`src/rtl/tick_event_scheduler_if.sv`:
```
// Event handshake between the tick scheduler (master) and the stat-update FSM (slave).
// The master offers one channel index at a time; the slave accepts it with ev_ack.
interface tick_event_scheduler_if #(
    parameter int NCH = 4
) ();
    localparam int CW = (NCH > 1) ? $clog2(NCH) : 1;

    logic          ev_valid;
    logic [CW-1:0] ev_ch;
    logic          ev_ack;

    modport master (output ev_valid, output ev_ch, input ev_ack);
    modport slave  (input ev_valid, input ev_ch, output ev_ack);
endinterface

```
`src/rtl/tick_event_scheduler.sv`:
```
// Tick event scheduler: NCH periodic pet-state timers share the game tick and raise
// pending events, which a round-robin arbiter offers one at a time over a valid/ack
// handshake.
// Optional build macro FAST_FWD_EN: adds input ff; while ff=1 every clk cycle counts
// as a tick (still gated by enable).
//
//   state | meaning
//   ------+-------------------------------------------------------------
//   IDLE  | no event offered; grants the next pending channel after last
//   OFFER | ev_valid=1 with ev_ch held until the consumer acks
module tick_event_scheduler #(
    parameter int NCH = 4,
    parameter int PW  = 8
) (
    input  logic                   clk,
    input  logic                   rst,
`ifdef FAST_FWD_EN
    input  logic                   ff,
`endif
    input  logic                   tick,
    input  logic                   enable,
    input  logic [NCH*PW-1:0]      period_i,
    output logic [NCH-1:0]         pending,
    output logic [NCH-1:0]         overrun,
    tick_event_scheduler_if.master ev
);
    localparam int CW = (NCH > 1) ? $clog2(NCH) : 1;

    typedef enum logic {IDLE, OFFER} state_t;

    state_t        state;
    logic          adv;
    logic          ack_fire;
    logic [NCH-1:0] expire;
    logic          ev_valid_r;
    logic [CW-1:0] ev_ch_r;
    logic [CW-1:0] last;
    logic [CW-1:0] grant;
    logic [CW-1:0] idx;
    logic          found;

`ifdef FAST_FWD_EN
    assign adv = (tick | ff) & enable;
`else
    assign adv = tick & enable;
`endif

    // OFFER is the only state with ev_valid=1, so an ack outside it is ignored.
    assign ack_fire = ev_valid_r & ev.ev_ack;

    for (genvar k = 0; k < NCH; k++) begin : g_ch
        logic [PW-1:0] per;
        logic [PW-1:0] cnt;
        logic [PW:0]   nxt;

        assign per = period_i[k*PW +: PW];
        // One extra bit so cnt+1 never wraps before the compare.
        assign nxt = {1'b0, cnt} + (PW+1)'(1);
        assign expire[k] = adv && (per != '0) && (nxt >= {1'b0, per});

        // Per-channel tick counter; a disabled channel is parked at zero.
        always_ff @(posedge clk) begin
            if (rst) begin
                cnt <= '0;
            end else if (per == '0) begin
                cnt <= '0;
            end else if (adv) begin
                cnt <= expire[k] ? '0 : nxt[PW-1:0];
            end
        end
    end

    // Pending/overrun flags: expiry sets pending; an ack of the same channel in the
    // same cycle counts as a fresh event rather than a lost one.
    always_ff @(posedge clk) begin
        if (rst) begin
            pending <= '0;
            overrun <= '0;
        end else begin
            for (int k = 0; k < NCH; k++) begin
                if (expire[k]) begin
                    if (pending[k] && !(ack_fire && ev_ch_r == CW'(k)))
                        overrun[k] <= 1'b1;
                    pending[k] <= 1'b1;
                end else if (ack_fire && ev_ch_r == CW'(k)) begin
                    pending[k] <= 1'b0;
                end
            end
        end
    end

    // Round-robin search starting just after the last granted channel.
    always_comb begin
        grant = '0;
        found = 1'b0;
        idx   = '0;
        for (int i = 1; i <= NCH; i++) begin
            idx = CW'((int'(last) + i) % NCH);
            if (!found && pending[idx]) begin
                found = 1'b1;
                grant = idx;
            end
        end
    end

    // Arbiter FSM with registered ev_valid/ev_ch.
    always_ff @(posedge clk) begin
        if (rst) begin
            state      <= IDLE;
            ev_valid_r <= 1'b0;
            ev_ch_r    <= '0;
            last       <= CW'(NCH - 1);
        end else begin
            case (state)
                IDLE: begin
                    if (|pending) begin
                        ev_ch_r    <= grant;
                        ev_valid_r <= 1'b1;
                        state      <= OFFER;
                    end
                end
                OFFER: begin
                    if (ev.ev_ack) begin
                        last       <= ev_ch_r;
                        ev_valid_r <= 1'b0;
                        state      <= IDLE;
                    end
                end
                default: begin
                    state      <= IDLE;
                    ev_valid_r <= 1'b0;
                end
            endcase
        end
    end

    assign ev.ev_valid = ev_valid_r;
    assign ev.ev_ch    = ev_ch_r;

endmodule
```
`src/flat_wrapper.sv`:
```
// flat-port wrapper written by rule: the top's interface ports become plain ports
module tick_event_scheduler_flat 
#(
    parameter int NCH = 4,
    parameter int PW  = 8
)
  (clk, rst, tick, enable, period_i, pending, overrun, ev_ev_valid, ev_ev_ch, ev_ev_ack);
  tick_event_scheduler_if #(.NCH(NCH)) ev_i ();
  input  logic clk;
  input  logic rst;
  input  logic tick;
  input  logic enable;
  input  logic [NCH*PW-1:0] period_i;
  output logic [NCH-1:0] pending;
  output logic [NCH-1:0] overrun;
  output wire logic [$bits(ev_i.ev_valid)-1:0] ev_ev_valid;
  output wire logic [$bits(ev_i.ev_ch)-1:0] ev_ev_ch;
  input wire logic [$bits(ev_i.ev_ack)-1:0] ev_ev_ack;
  assign ev_ev_valid = ev_i.ev_valid;
  assign ev_ev_ch = ev_i.ev_ch;
  assign ev_i.ev_ack = ev_ev_ack;
  tick_event_scheduler #(.NCH(NCH), .PW(PW)) u_core (.clk(clk), .rst(rst), .tick(tick), .enable(enable), .period_i(period_i), .pending(pending), .overrun(overrun), .ev(ev_i));
endmodule
```
`config.mk`:
```
export PLATFORM = ihp-sg13g2
export DESIGN_NAME = tick_event_scheduler_flat
export DESIGN_NICKNAME = d
export VERILOG_FILES = /design/src/rtl/tick_event_scheduler_if.sv /design/src/rtl/tick_event_scheduler.sv /design/src/flat_wrapper.sv
export SDC_FILE = /design/constraint.sdc
export NUM_CORES = 1
export LEC_CHECK = 0
export BUFFER_PORTS_ARGS = -buffer_cell sg13g2_buf_2
export CAP_MARGIN = 20
export CORE_ASPECT_RATIO = 0.5
export CORE_MARGIN = 30
export CORE_UTILIZATION = 56
export CTS_BUF_LIST = sg13g2_buf_8
export CTS_CLUSTER_SIZE = 6
export DETAILED_ROUTE_END_ITERATION = 12
export PLACE_DENSITY = 0.79
export SLEW_MARGIN = 20
export SYNTH_ARGS = -nofsm -noshare
export SYNTH_HDL_FRONTEND = slang
export SYNTH_SLANG_ARGS = --single-unit
```
`constraint.sdc`:
```
create_clock -name clk -period 2.3 [get_ports clk]
set_clock_uncertainty 0.05 [all_clocks]
set_input_delay 0.575 -clock clk [delete_from_list [all_inputs] [get_ports clk]]
set_output_delay 0.575 -clock clk [all_outputs]
set_load 0.03 [all_outputs]
```
* Yosys cells after proc, flatten, opt, wreduce, memory -nomap -nowiden
Cells that the tools add are included.
** Cells by class
- Add/sub/neg operators :: 8
- Magnitude comparators :: 8
- Equality and inequality tests :: 5
- Mux-type cells :: 33
- Bitwise operators :: 3
- Reduce and logical (&&, ||, !) cells :: 51
** Operators with widths (count)
- $add A8 B1 Y9 const B :: 4
- $ge A9 B8 Y1 :: 4
- $logic_not A8 Y1 :: 4
- $mux W8 :: 4
- $reduce_bool A8 Y1 :: 4
- $logic_and A1 B1 Y1 :: 19
- $mux W1 :: 19
- $reduce_and A2 Y1 :: 7
- $lt A2 B3 Y1 const B :: 4
- $bmux W1 S2 :: 4
- $mux W2 :: 4
- $reduce_bool A2 Y1 :: 4
- $reduce_or A2 Y1 :: 4
- $logic_not A1 Y1 :: 7
- $add A2 B1 Y2 const B :: 2
- $add A2 B2 Y2 const B :: 2
- $eq A2 B2 Y1 const B :: 2
- $pmux W1 S2 :: 2
- $reduce_or A4 Y1 :: 1
- $and A1 B1 Y1 :: 2
- $eq A2 B1 Y1 const B :: 1
- $logic_not A2 Y1 :: 1
- $ne A2 B1 Y1 const B :: 1
- $ne A2 B2 Y1 const B :: 1
- $not A1 Y1 :: 1
** Word-level totals
- Bits in registers :: 46
- Input bits :: 37
- Word-level logic and storage cells :: 124

* Longest topological paths before layout
Gate-level depths: netlist (run 1).
- Word-level depth :: 13
- Gate-level depth with buffers :: 16
- Mapped depth without buffers :: 11

* Worst setup path before layout (run 1)
OpenSTA, ideal clock, no wires.
- Kind :: input-to-reg
- From :: in period_i[1]
- To :: reg u_core.overrun[0]
- Data arrival time :: 2.030 ns
- Data required time :: 2.126 ns
- Slack :: 0.096 ns
- Stages on the path :: 12
- Buffers on the path :: 1
- Cell sequence :: nor2_2 > a21oi_2 > o21ai_1 > nor4_1 > nor4_2 > nand2_2 > or4_1 > a21o_1 > a22oi_1 > buf_8 > nand4_1 > a21oi_1
** On the way
- Cells in the longest elaborated chain, start to end :: 4
- Elaborated cells on any way between the ends :: 5
- Those cells by class :: order compare (1); reduce/logical (4)
** RTL lines
- from (decl) :: RTL line flat_wrapper.sv:13 : input logic [NCH*PW-1:0] period_i;
- parallel branches: the longest is 2 deep, another holds $ge A9 B8 Y1
- $logic_and A1 B1 Y1 * :: RTL line tick_event_scheduler.sv:59 : assign expire[k] = adv && (per != '0) && (nxt >= {1'b0, per});
- $reduce_and A2 Y1 (no source line) *
- to (signal assigned) :: RTL line tick_event_scheduler.sv:78 : overrun <= '0;
- to (signal, indexed assignment) :: RTL line tick_event_scheduler.sv:83 : overrun[k] <= 1'b1;
- to (decl) :: RTL line tick_event_scheduler.sv:24 : output logic [NCH-1:0] overrun,
Every way passes the cells marked *.
A chain may end at the register's enable or synchronous reset.

* Worst setup path after layout (run 1)
- From :: in period_i[26]
- To :: reg u_core.overrun[3]
Same word-level chain as after synthesis.

==> metrics.cfg, run 1 <==
[layout]
fillerInstances = 730
areaGrowthSynthToFinish_pct = 8.175
drive_gt1_share_pct = 11.54
design_area_um2 = 7851
multi_input_area_um2 = 4079
final_util_pct = 61.69
regArea_um2 = 2253
final_cells = 650
finalNetCount = 687
insertedDiodeCount = 0

[power]
power_frac_clock_pct = 27.8
swShare_pct = 17.19
intPower_mw = 1.450
power_frac_seq_pct = 62.9
powerDensity_nw_per_um2 = 223.1
peakVddDrop_v = 0.003594
p_total_mw = 1.752
p_leak_nw = 330.7
pwr-share-comb_pct = 9.3
switchingPower_uw = 301.0

[timing]
fin_ws_ns = 0.08814
finalCritPeriodShare_pct = 96.17
slew_violations = 0
worst_pin_slew_ns = 0.2823
drv_fanout = 0
holdWs_ns = 0.2441
rsz0062_at_grt = true
maxSlewHeadroom_pct = 88.74
period_needed_ns = 2.212
fin_tns_setup_ns = 0
hold_viol = 0
fmaxAchievable_mhz = 452.1
setup_viol = 0

[placement]
dp_slack_ns = -0.06937
dp_hpwl_um = 10540
io_buffer_count = 47
gp_congestion = 0.4972
dp_cells = 634
post_dp_cell_area_um2 = 7581

[worst_setup_path]
crit_type = in2reg
critPathCaptureType = flip-flop
crit_arrival_ns = 2.22
r2r_cells = 12
rr_endpoint = u_core.overrun[3]
timing.rr.start = u_core.g_ch[3].cnt[1]
r2r_slack_ns = 0.13
cp_max_fo = 5
cp-start-kind = input port
critPathRequiredTime_ns = 2.31

[floorplan]
die_height_um = 140.5
die_x_um = 221.0
start_util_pct = 57.03
rows = 21
taps = 0
fp.dieArea_um2 = 31050
core_um2 = 12730
pin_count = 48

[grt]
metal4_usage_pct = 0
grt_usage_pct = 5.665
gr-total-overflow = 0
use_metal3_pct = 8.428
antenna_found_initial = 0
grt_pass1_vias = 3734
grt_pass1_wl_um = 21790
top_usage_layer = Metal2
gr-usage-metal2_pct = 14.96
grt_max_degree = 9

[job]
maxCapViolCount = 0

[clocking]
clkSinkCount = 46
cts_root_buf = buf_8
clk_pin_slew_ns = 0.03
cts_max_path_buffers = 2
clock_latency_ns = 0.17
cts_tree = built
h-tree-depth = 3
ctsHoldBuffers = 0
cts_made_buffers = 9

[logic_synthesis]
ys_seq_elements = 46
yosysWarnings = 1
syn_area_per_cell_um2 = 13.01
synth_cells = 558
netlist_area_um2 = 7258
ys.flop_type = dfrbpq_1
synth_cell_types = 36
ys_seq_area_share_pct = 31.05

[hold_path]
min_path_type = reg2reg
hp-start = u_core.overrun[0]
min_path_cells = 2
min_to = u_core.overrun[0]

[status]
outcome = finished clean

[detailed_routing]
drc = 0
num_vias = 3928
routed_wirelength_um = 13200
drt_first_iter_violations = 234
avgViaCountPerCell = 6.043
postRouteAntennaNets = 0
wl_per_cell_um = 20.30
dr.pass1.iters = 4

[Yosys cell counts, types with 13 or more instances]
library cell	instances	area share, %
nand2b_1	28	3.5
a21o_1	19	3.3
nand2_1	43	4.3
and2_1	14	1.8
nand4_1	13	2.0
nor2_1	39	3.9
inv_1	35	2.6
a22oi_1	13	1.9
nand3_1	30	3.8
nor3_1	29	3.6
buf_8	16	5.2
a21oi_1	53	6.6
o21ai_1	59	7.4
nor2b_1	13	1.6
dfrbpq_1	46	31
buf_1	18	1.8
[power groups by stage]
stage	combinational (mW)	clock, mW	sequential, mW
floorplan	0.130	0	1.10
global placement	0.153	0	1.11
detailed placement	0.157	0	1.11
CTS	0.157	0.501	1.10
global route	0.182	0.527	1.10
finish	0.163	0.487	1.10
[critical path, cell delays in order]
cell	delay (ns)
buf_2	0.06
nor2b_2	0.11
o21ai_1	0.06
a221oi_1	0.22
a21oi_1	0.07
or4_1	0.28
nand3_1	0.07
nand4_1	0.16
a221oi_1	0.18
or4_1	0.17
buf_2	0.13
o21ai_1	0.07
nor2b_1	0.07
[placed cells by master, fill, tap and decap left out, types with 2 or more instances in the layout]
cell,synthesis,layout
o21ai_1,59,59
a21oi_1,53,53
buf_2,7,51
dfrbpq_1,46,46
tiehi,1,46
nand2_1,43,43
nor2_1,39,39
inv_1,35,37
buf_1,18,34
nand3_1,30,30
nor3_1,29,29
nand2b_1,28,28
a21o_1,19,19
and2_1,14,14
nand4_1,13,13
a22oi_1,13,13
nor2b_1,13,12
and3_1,11,11
nor4_1,11,11
buf_8,16,11
or2_1,10,10
or4_1,9,9
nand3b_1,6,6
a221oi_1,6,6
and4_1,3,3
nor2_2,2,2
nand2_2,2,2
mux2_1,2,2
or3_1,2,2
a21oi_2,2,2
[cells by family after synthesis]
family          after synthesis  synth area share (%)
other cells                   1                0.1000
simple gates                270                 34.78
flops                        46                 31.05
mux                           2                0.5000
compound gates              152                 20.87
buf+inv                      87                 12.70
[final cells by class]
cell class,instances,area share [%]
multi-input cells,424,51.95
tie cells,46,4.252
clock buffers,9,2.704
clock inverters,2,0.1387
inverters,35,2.427
flip-flops and latches,46,28.70
repair buffers,88,9.822
[timing repair]
action / CTS / global route
endpoints found under the setup margin: 0 / 13
setup buffers: 0 / 5
resized for setup: 0 / 1
endpoints found under the hold margin: 0 / 0
[how the worst max path moves through the flow]
stage                  from  slack (ns)                    end
2_1_floorplan   period_i[1]         0.1      u_core.overrun[0]
3_3_place_gp   period_i[18]       -0.02  u_core.g_ch[2].cnt[5]
3_5_place_dp   period_i[18]       -0.07  u_core.g_ch[2].cnt[5]
4_1_cts        period_i[18]        0.12  u_core.g_ch[2].cnt[6]
5_1_grt        period_i[26]       -0.05  u_core.g_ch[3].cnt[0]
6_report       period_i[26]        0.09      u_core.overrun[3]
[flip-flops by register name, summed over array words and instances, names as in the netlist]
register / count
u_core.pending: 4
u_core.state: 1
u_core.overrun: 4
u_core.g_ch.cnt: 32
u_core.ev.ev_ch: 2
u_core.ev.ev_valid: 1
u_core.last: 2
[routing by layer]
metal	routed length, µm	part of all wire [%]	vias up
Metal5	8	0.061	-
Metal4	307	2.3	3
Metal3	5365	41	89
Metal2	7517	57	1712
Metal1	-	-	2124
No activity file was read; power rests on OpenSTA's default activity.
==> run 2: changes to the inputs <==
- CORE_UTILIZATION: 56 -> 65
- PLACE_DENSITY: 0.79 -> 0.87
- clock period: 2.3 -> 2.6 ns (I/O delays scaled with it)
==> metrics.cfg, run 2 (synthesis results as in run 1) <==
[clocking]
cts_max_path_buffers = 2  ; unchanged
ctsHoldBuffers = 0  ; unchanged
h-tree-depth = 3  ; unchanged
cts_setup_buffers = 0  ; unchanged
cts_tree = built
post_cts_resized = 0  ; unchanged
clkSinkCount = 46  ; unchanged
cts_root_buf = buf_8
clock_latency_ns = 0.17  ; about the same
clk_pin_slew_ns = 0.03  ; about the same
cts_made_buffers = 9  ; unchanged

[detailed_routing]
dr.pass1.iters = 4  ; unchanged
num_vias = 3944  ; +0.41%
drt_first_iter_violations = 342  ; +46%
postRouteAntennaNets = 0  ; unchanged
wl_per_cell_um = 20.65  ; +1.7%
avgViaCountPerCell = 6.231  ; +3.1%
wl_metal4_um = 535  ; +74%
drc = 0  ; unchanged
routed_wirelength_um = 13070  ; -0.94%
wl_metal3_um = 5348  ; -0.32%
wl_metal2_um = 7152  ; -4.9%

[layout]
final_common_cell = o21ai_1
areaGrowthSynthToFinish_pct = 5.825
finalNetCount = 670  ; -2.5%
largest_reg_flops = 32  ; unchanged
insertedDiodeCount = 0  ; unchanged
drive_gt1_share_pct = 10.90  ; -0.64 points
final_cell_mix = o21ai_1, a21oi_1, buf_2
top_register = u_core.g_ch.cnt
top_regs = u_core.g_ch.cnt: 32 flops, u_core.overrun: 4 flops, u_core.pending: 4 flops

[grt]
grt_pass1_vias = 3651  ; -2.2%
grt_pass1_wl_um = 21010  ; -3.6%
grt_max_degree = 9  ; unchanged
antenna_found_initial = 0  ; unchanged
gr-total-overflow = 0  ; unchanged
grt_usage_pct = 6.045  ; +0.38 points

[timing]
worst_pin_slew_ns = 0.2778  ; -0.004460 ns
fmaxAchievable_mhz = 414.8
period_needed_ns = 2.411
hold_viol = 0  ; unchanged
slew_violations = 0  ; unchanged
setup_viol = 0  ; unchanged
maxSlewHeadroom_pct = 88.92  ; +0.18 points
rsz0062_at_grt = false
drv_fanout = 0  ; unchanged
fin_tns_setup_ns = 0  ; unchanged
finalCritPeriodShare_pct = 92.73
fin_ws_ns = 0.1891  ; +0.1010 ns

[hold_path]
min_path_type = reg2reg
hp-start = u_core.g_ch[1].cnt[7]
min_to = u_core.g_ch[1].cnt[7]
min_path_cells = 2  ; unchanged

[worst_setup_path]
critPathRequiredTime_ns = 2.58  ; +0.27 ns
critPathCaptureType = flip-flop
timing.rr.start = u_core.g_ch[0].cnt[0]
cp_max_fo = 6  ; +1
r2r_cells = 13  ; +1
crit_type = in2reg
rr_endpoint = u_core.overrun[0]
crit_arrival_ns = 2.40  ; +0.18 ns
r2r_slack_ns = 0.34  ; +0.21 ns
cp-start-kind = input port

[power]
p_leak_nw = 217.3  ; -34%
p_total_mw = 1.538  ; -12%
powerDensity_nw_per_um2 = 200.2  ; -10%
peakVddDrop_v = 0.002525  ; -30%

[status]
outcome = finished clean

[floorplan]
pin_count = 48  ; unchanged
die_x_um = 209.4  ; -5.2%
start_util_pct = 67.91  ; +11 points
die_height_um = 134.7  ; -4.1%
rows = 19  ; -9.5%
core_um2 = 10690  ; -16%
fp.dieArea_um2 = 28220  ; -9.1%
taps = 0  ; unchanged

[placement]
gp_congestion = 0.5057  ; +1.7%
io_buffer_count = 47  ; unchanged
dp_hpwl_um = 10420  ; -1.2%
dp_slack_ns = 0.08705  ; +0.1564 ns

[job]
maxCapViolCount = 0  ; unchanged

run 2: worst max path at each step:
stage,from,to,slack [ns]
6_report,period_i[1],u_core.overrun[0],0.19
5_1_grt,period_i[1],u_core.overrun[0],0.07
4_1_cts,period_i[1],u_core.overrun[0],0.23
3_5_place_dp,period_i[1],u_core.overrun[0],0.09
3_3_place_gp,period_i[26],u_core.overrun[3],0.14
2_1_floorplan,period_i[1],u_core.overrun[0],0.32
run 2: worst max-delay path, cell delays in order:
cell     delay, ns
buf_2         0.07
nor2_2        0.08
a21oi_2       0.07
o21ai_1       0.16
nor4_1        0.10
nor4_2        0.25
nand2_2       0.11
or4_1         0.19
a21o_1        0.13
a22oi_1       0.18
buf_2         0.16
nand4_1       0.13
a21oi_1       0.12
run 2: cell type report:
cell class	count	area [µm²]
repair buffers	71	604.2
multi-input cells	424	4075
fillers	546	3006
tie cells	46	333.8
clock buffers	9	212.3
clock inverters	2	10.89
flip-flops and latches	46	2253
inverters	35	190.5
run 2: per-layer routing:
metal,vias up,share of wire (%),track usage (%)
Metal1,2084,-,-
Metal2,1730,55,15.99
Metal3,127,41,9.080
Metal4,3,4.1,0
Metal5,-,0.29,0
run 2: power by group:
group	internal (mW)	total (mW)	switching (mW)
Combinational	0.0556	0.139	0.0837
Clock	0.256	0.423	0.167
Sequential	0.966	0.975	0.00941
run 2: per-stage QoR:
stage               util, %  cell area, µm²  hold slack [ns]  instances
detailed placement    69.78            7457           0.2423        622
global placement      69.78            7457           0.2360        622
finish                71.87            7680           0.2660        633
global route          71.87            7680           0.2920        633
floorplan                 -            7584           0.2309        603
CTS                   71.87            7680           0.2649        633
==> run 3: changes to the inputs <==
- SETUP_SLACK_MARGIN: unset -> 0.3
==> metrics.cfg, run 3 (synthesis results as in run 1) <==
[power]
powerDensity_nw_per_um2 = 193.1  ; -3.5%
swShare_pct = 17.04  ; +0.14 points
power_frac_clock_pct = 27.3  ; -0.2 points
pwr-share-comb_pct = 10.1  ; +1.0 points
peakVddDrop_v = 0.002681  ; +6.2%
p_leak_nw = 203.8  ; -6.2%
power_frac_seq_pct = 62.6  ; -0.8 points
switchingPower_uw = 265.5  ; +2.2%
intPower_mw = 1.292  ; +1.1%

[layout]
top_register = u_core.g_ch.cnt
final_cells = 652  ; +3.0%
finalNetCount = 689  ; +2.8%
areaGrowthSynthToFinish_pct = 11.15
final_cell_mix = o21ai_1, a21oi_1, buf_2
top_regs = u_core.g_ch.cnt: 32 flops, u_core.overrun: 4 flops, u_core.pending: 4 flops
drive_gt1_share_pct = 13.04  ; +2.1 points
final_common_cell = o21ai_1
insertedDiodeCount = 0  ; unchanged
design_area_um2 = 8067  ; +5.0%
largest_reg_flops = 32  ; unchanged

[clocking]
h-tree-depth = 3  ; unchanged
clk_pin_slew_ns = 0.03  ; about the same
clkSinkCount = 46  ; unchanged
cts_root_buf = buf_8
cts_tree = built
ctsHoldBuffers = 0  ; unchanged
cts_made_buffers = 9  ; unchanged
cts_max_path_buffers = 2  ; unchanged
clock_latency_ns = 0.17  ; about the same

[floorplan]
die_height_um = 134.7  ; unchanged
rows = 19  ; unchanged
core_um2 = 10690  ; unchanged
taps = 0  ; unchanged
die_x_um = 209.4  ; unchanged
start_util_pct = 67.91  ; unchanged
pin_count = 48  ; unchanged
fp.dieArea_um2 = 28220  ; unchanged

[detailed_routing]
wl_metal2_um = 7536  ; +5.4%
wl_metal4_um = 607  ; +13%
postRouteAntennaNets = 0  ; unchanged
num_vias = 4051  ; +2.7%
top_layer_used = Metal5
drt_first_iter_violations = 323  ; -5.6%
drc = 0  ; unchanged
avgViaCountPerCell = 6.213  ; -0.28%
wl_metal3_um = 5500  ; +2.8%
routed_wirelength_um = 13650  ; +4.4%
wl_per_cell_um = 20.94  ; +1.4%
dr.pass1.iters = 5  ; +1

[grt]
grt_usage_pct = 6.079  ; +0.034 points
grt_pass1_wl_um = 21110  ; +0.48%
antenna_found_initial = 0  ; unchanged
grt_pass1_vias = 3669  ; +0.49%
gr-total-overflow = 0  ; unchanged
grt_max_degree = 9  ; unchanged

[timing]
worst_pin_slew_ns = 0.2784  ; +0.0005369 ns
holdWs_ns = 0.2635  ; -0.002508 ns
maxSlewHeadroom_pct = 88.90  ; about the same
period_needed_ns = 2.388  ; -0.02260 ns
drv_fanout = 0  ; unchanged
fmaxAchievable_mhz = 418.7  ; +0.95%
rsz0062_at_grt = true
setup_viol = 0  ; unchanged
hold_viol = 0  ; unchanged
fin_tns_setup_ns = 0  ; unchanged
finalCritPeriodShare_pct = 91.86  ; -0.87 points
fin_ws_ns = 0.2117  ; +0.02260 ns
slew_violations = 0  ; unchanged

[status]
outcome = finished clean

[placement]
dp_cells = 622  ; unchanged
dp_slack_ns = 0.08705  ; unchanged
dp_hpwl_um = 10420  ; unchanged
io_buffer_count = 47  ; unchanged
gp_congestion = 0.5057  ; unchanged
post_dp_cell_area_um2 = 7457  ; unchanged

[worst_setup_path]
r2r_slack_ns = 0.38  ; +0.04 ns
critPathCaptureType = flip-flop
crit_type = in2reg
cp_max_fo = 3  ; -3
critPathRequiredTime_ns = 2.61  ; +0.03 ns
crit_arrival_ns = 2.40  ; about the same
cp-start-kind = input port

[hold_path]
min_path_type = reg2reg

[job]
maxCapViolCount = 0  ; unchanged

## run 3: metrics by stage
step	total power, mW	util, %
floorplan	1.092	-
global placement	1.114	69.78
detailed placement	1.119	69.78
CTS	1.547	72.36
global route	1.605	75.48
finish	1.558	75.48
## run 3: per-layer routing
layer   track usage (%)  up-vias
Metal1                -     2118
Metal2            16.12     1797
Metal3            9.104      134
Metal4                0        2
Metal5                0        -
## run 3: path summary, 6_finish.rpt
kind / from / to / cells after the start
worst max register to register: u_core.g_ch[0].cnt[0] / u_core.g_ch[0].cnt[5] / 15
worst min-delay path: u_core.g_ch[1].cnt[7] / u_core.g_ch[1].cnt[7] / 2
worst max-delay path: period_i[0] / u_core.g_ch[0].cnt[5] / 16
worst min register to register: u_core.g_ch[1].cnt[7] / u_core.g_ch[1].cnt[7] / 2
## run 3: power groups by stage
stage	combinational (mW)	clock, mW	sequential (mW)
floorplan	0.115	0	0.976
global placement	0.131	0	0.983
detailed placement	0.136	0	0.983
CTS	0.137	0.436	0.975
global route	0.172	0.457	0.976
finish	0.157	0.425	0.975
## run 3: timing repair
action | CTS | global route
resized for setup | 0 | 25
setup buffers | 5 | 14
endpoints found under the setup margin | 3 | 26
pin swaps | 3 | 45
## run 3: worst max-delay path, stage by stage
cell and delay [ns]:
buf_16 0.06, nor2_2 0.07, a21oi_2 0.07, o21ai_1 0.23, nor4_2 0.09, nor4_2 0.22, buf_1 0.12, nand4_1 0.11
nand4_1 0.07, nand3_1 0.12, a22oi_1 0.16, buf_1 0.10, buf_1 0.06, buf_2 0.09, o21ai_1 0.06, a21o_1 0.12
## run 3: area by class of cell
class                           instances  area (µm²)
Clock buffer                            9       212.3
Clock inverter                          2       10.89
Fill cell                             505        2620
Inverter                               35       190.5
Multi-Input combinational cell        424        4128
Sequential cell                        46        2253
Tie cell                               46       333.8
Timing Repair Buffer                   90       938.0
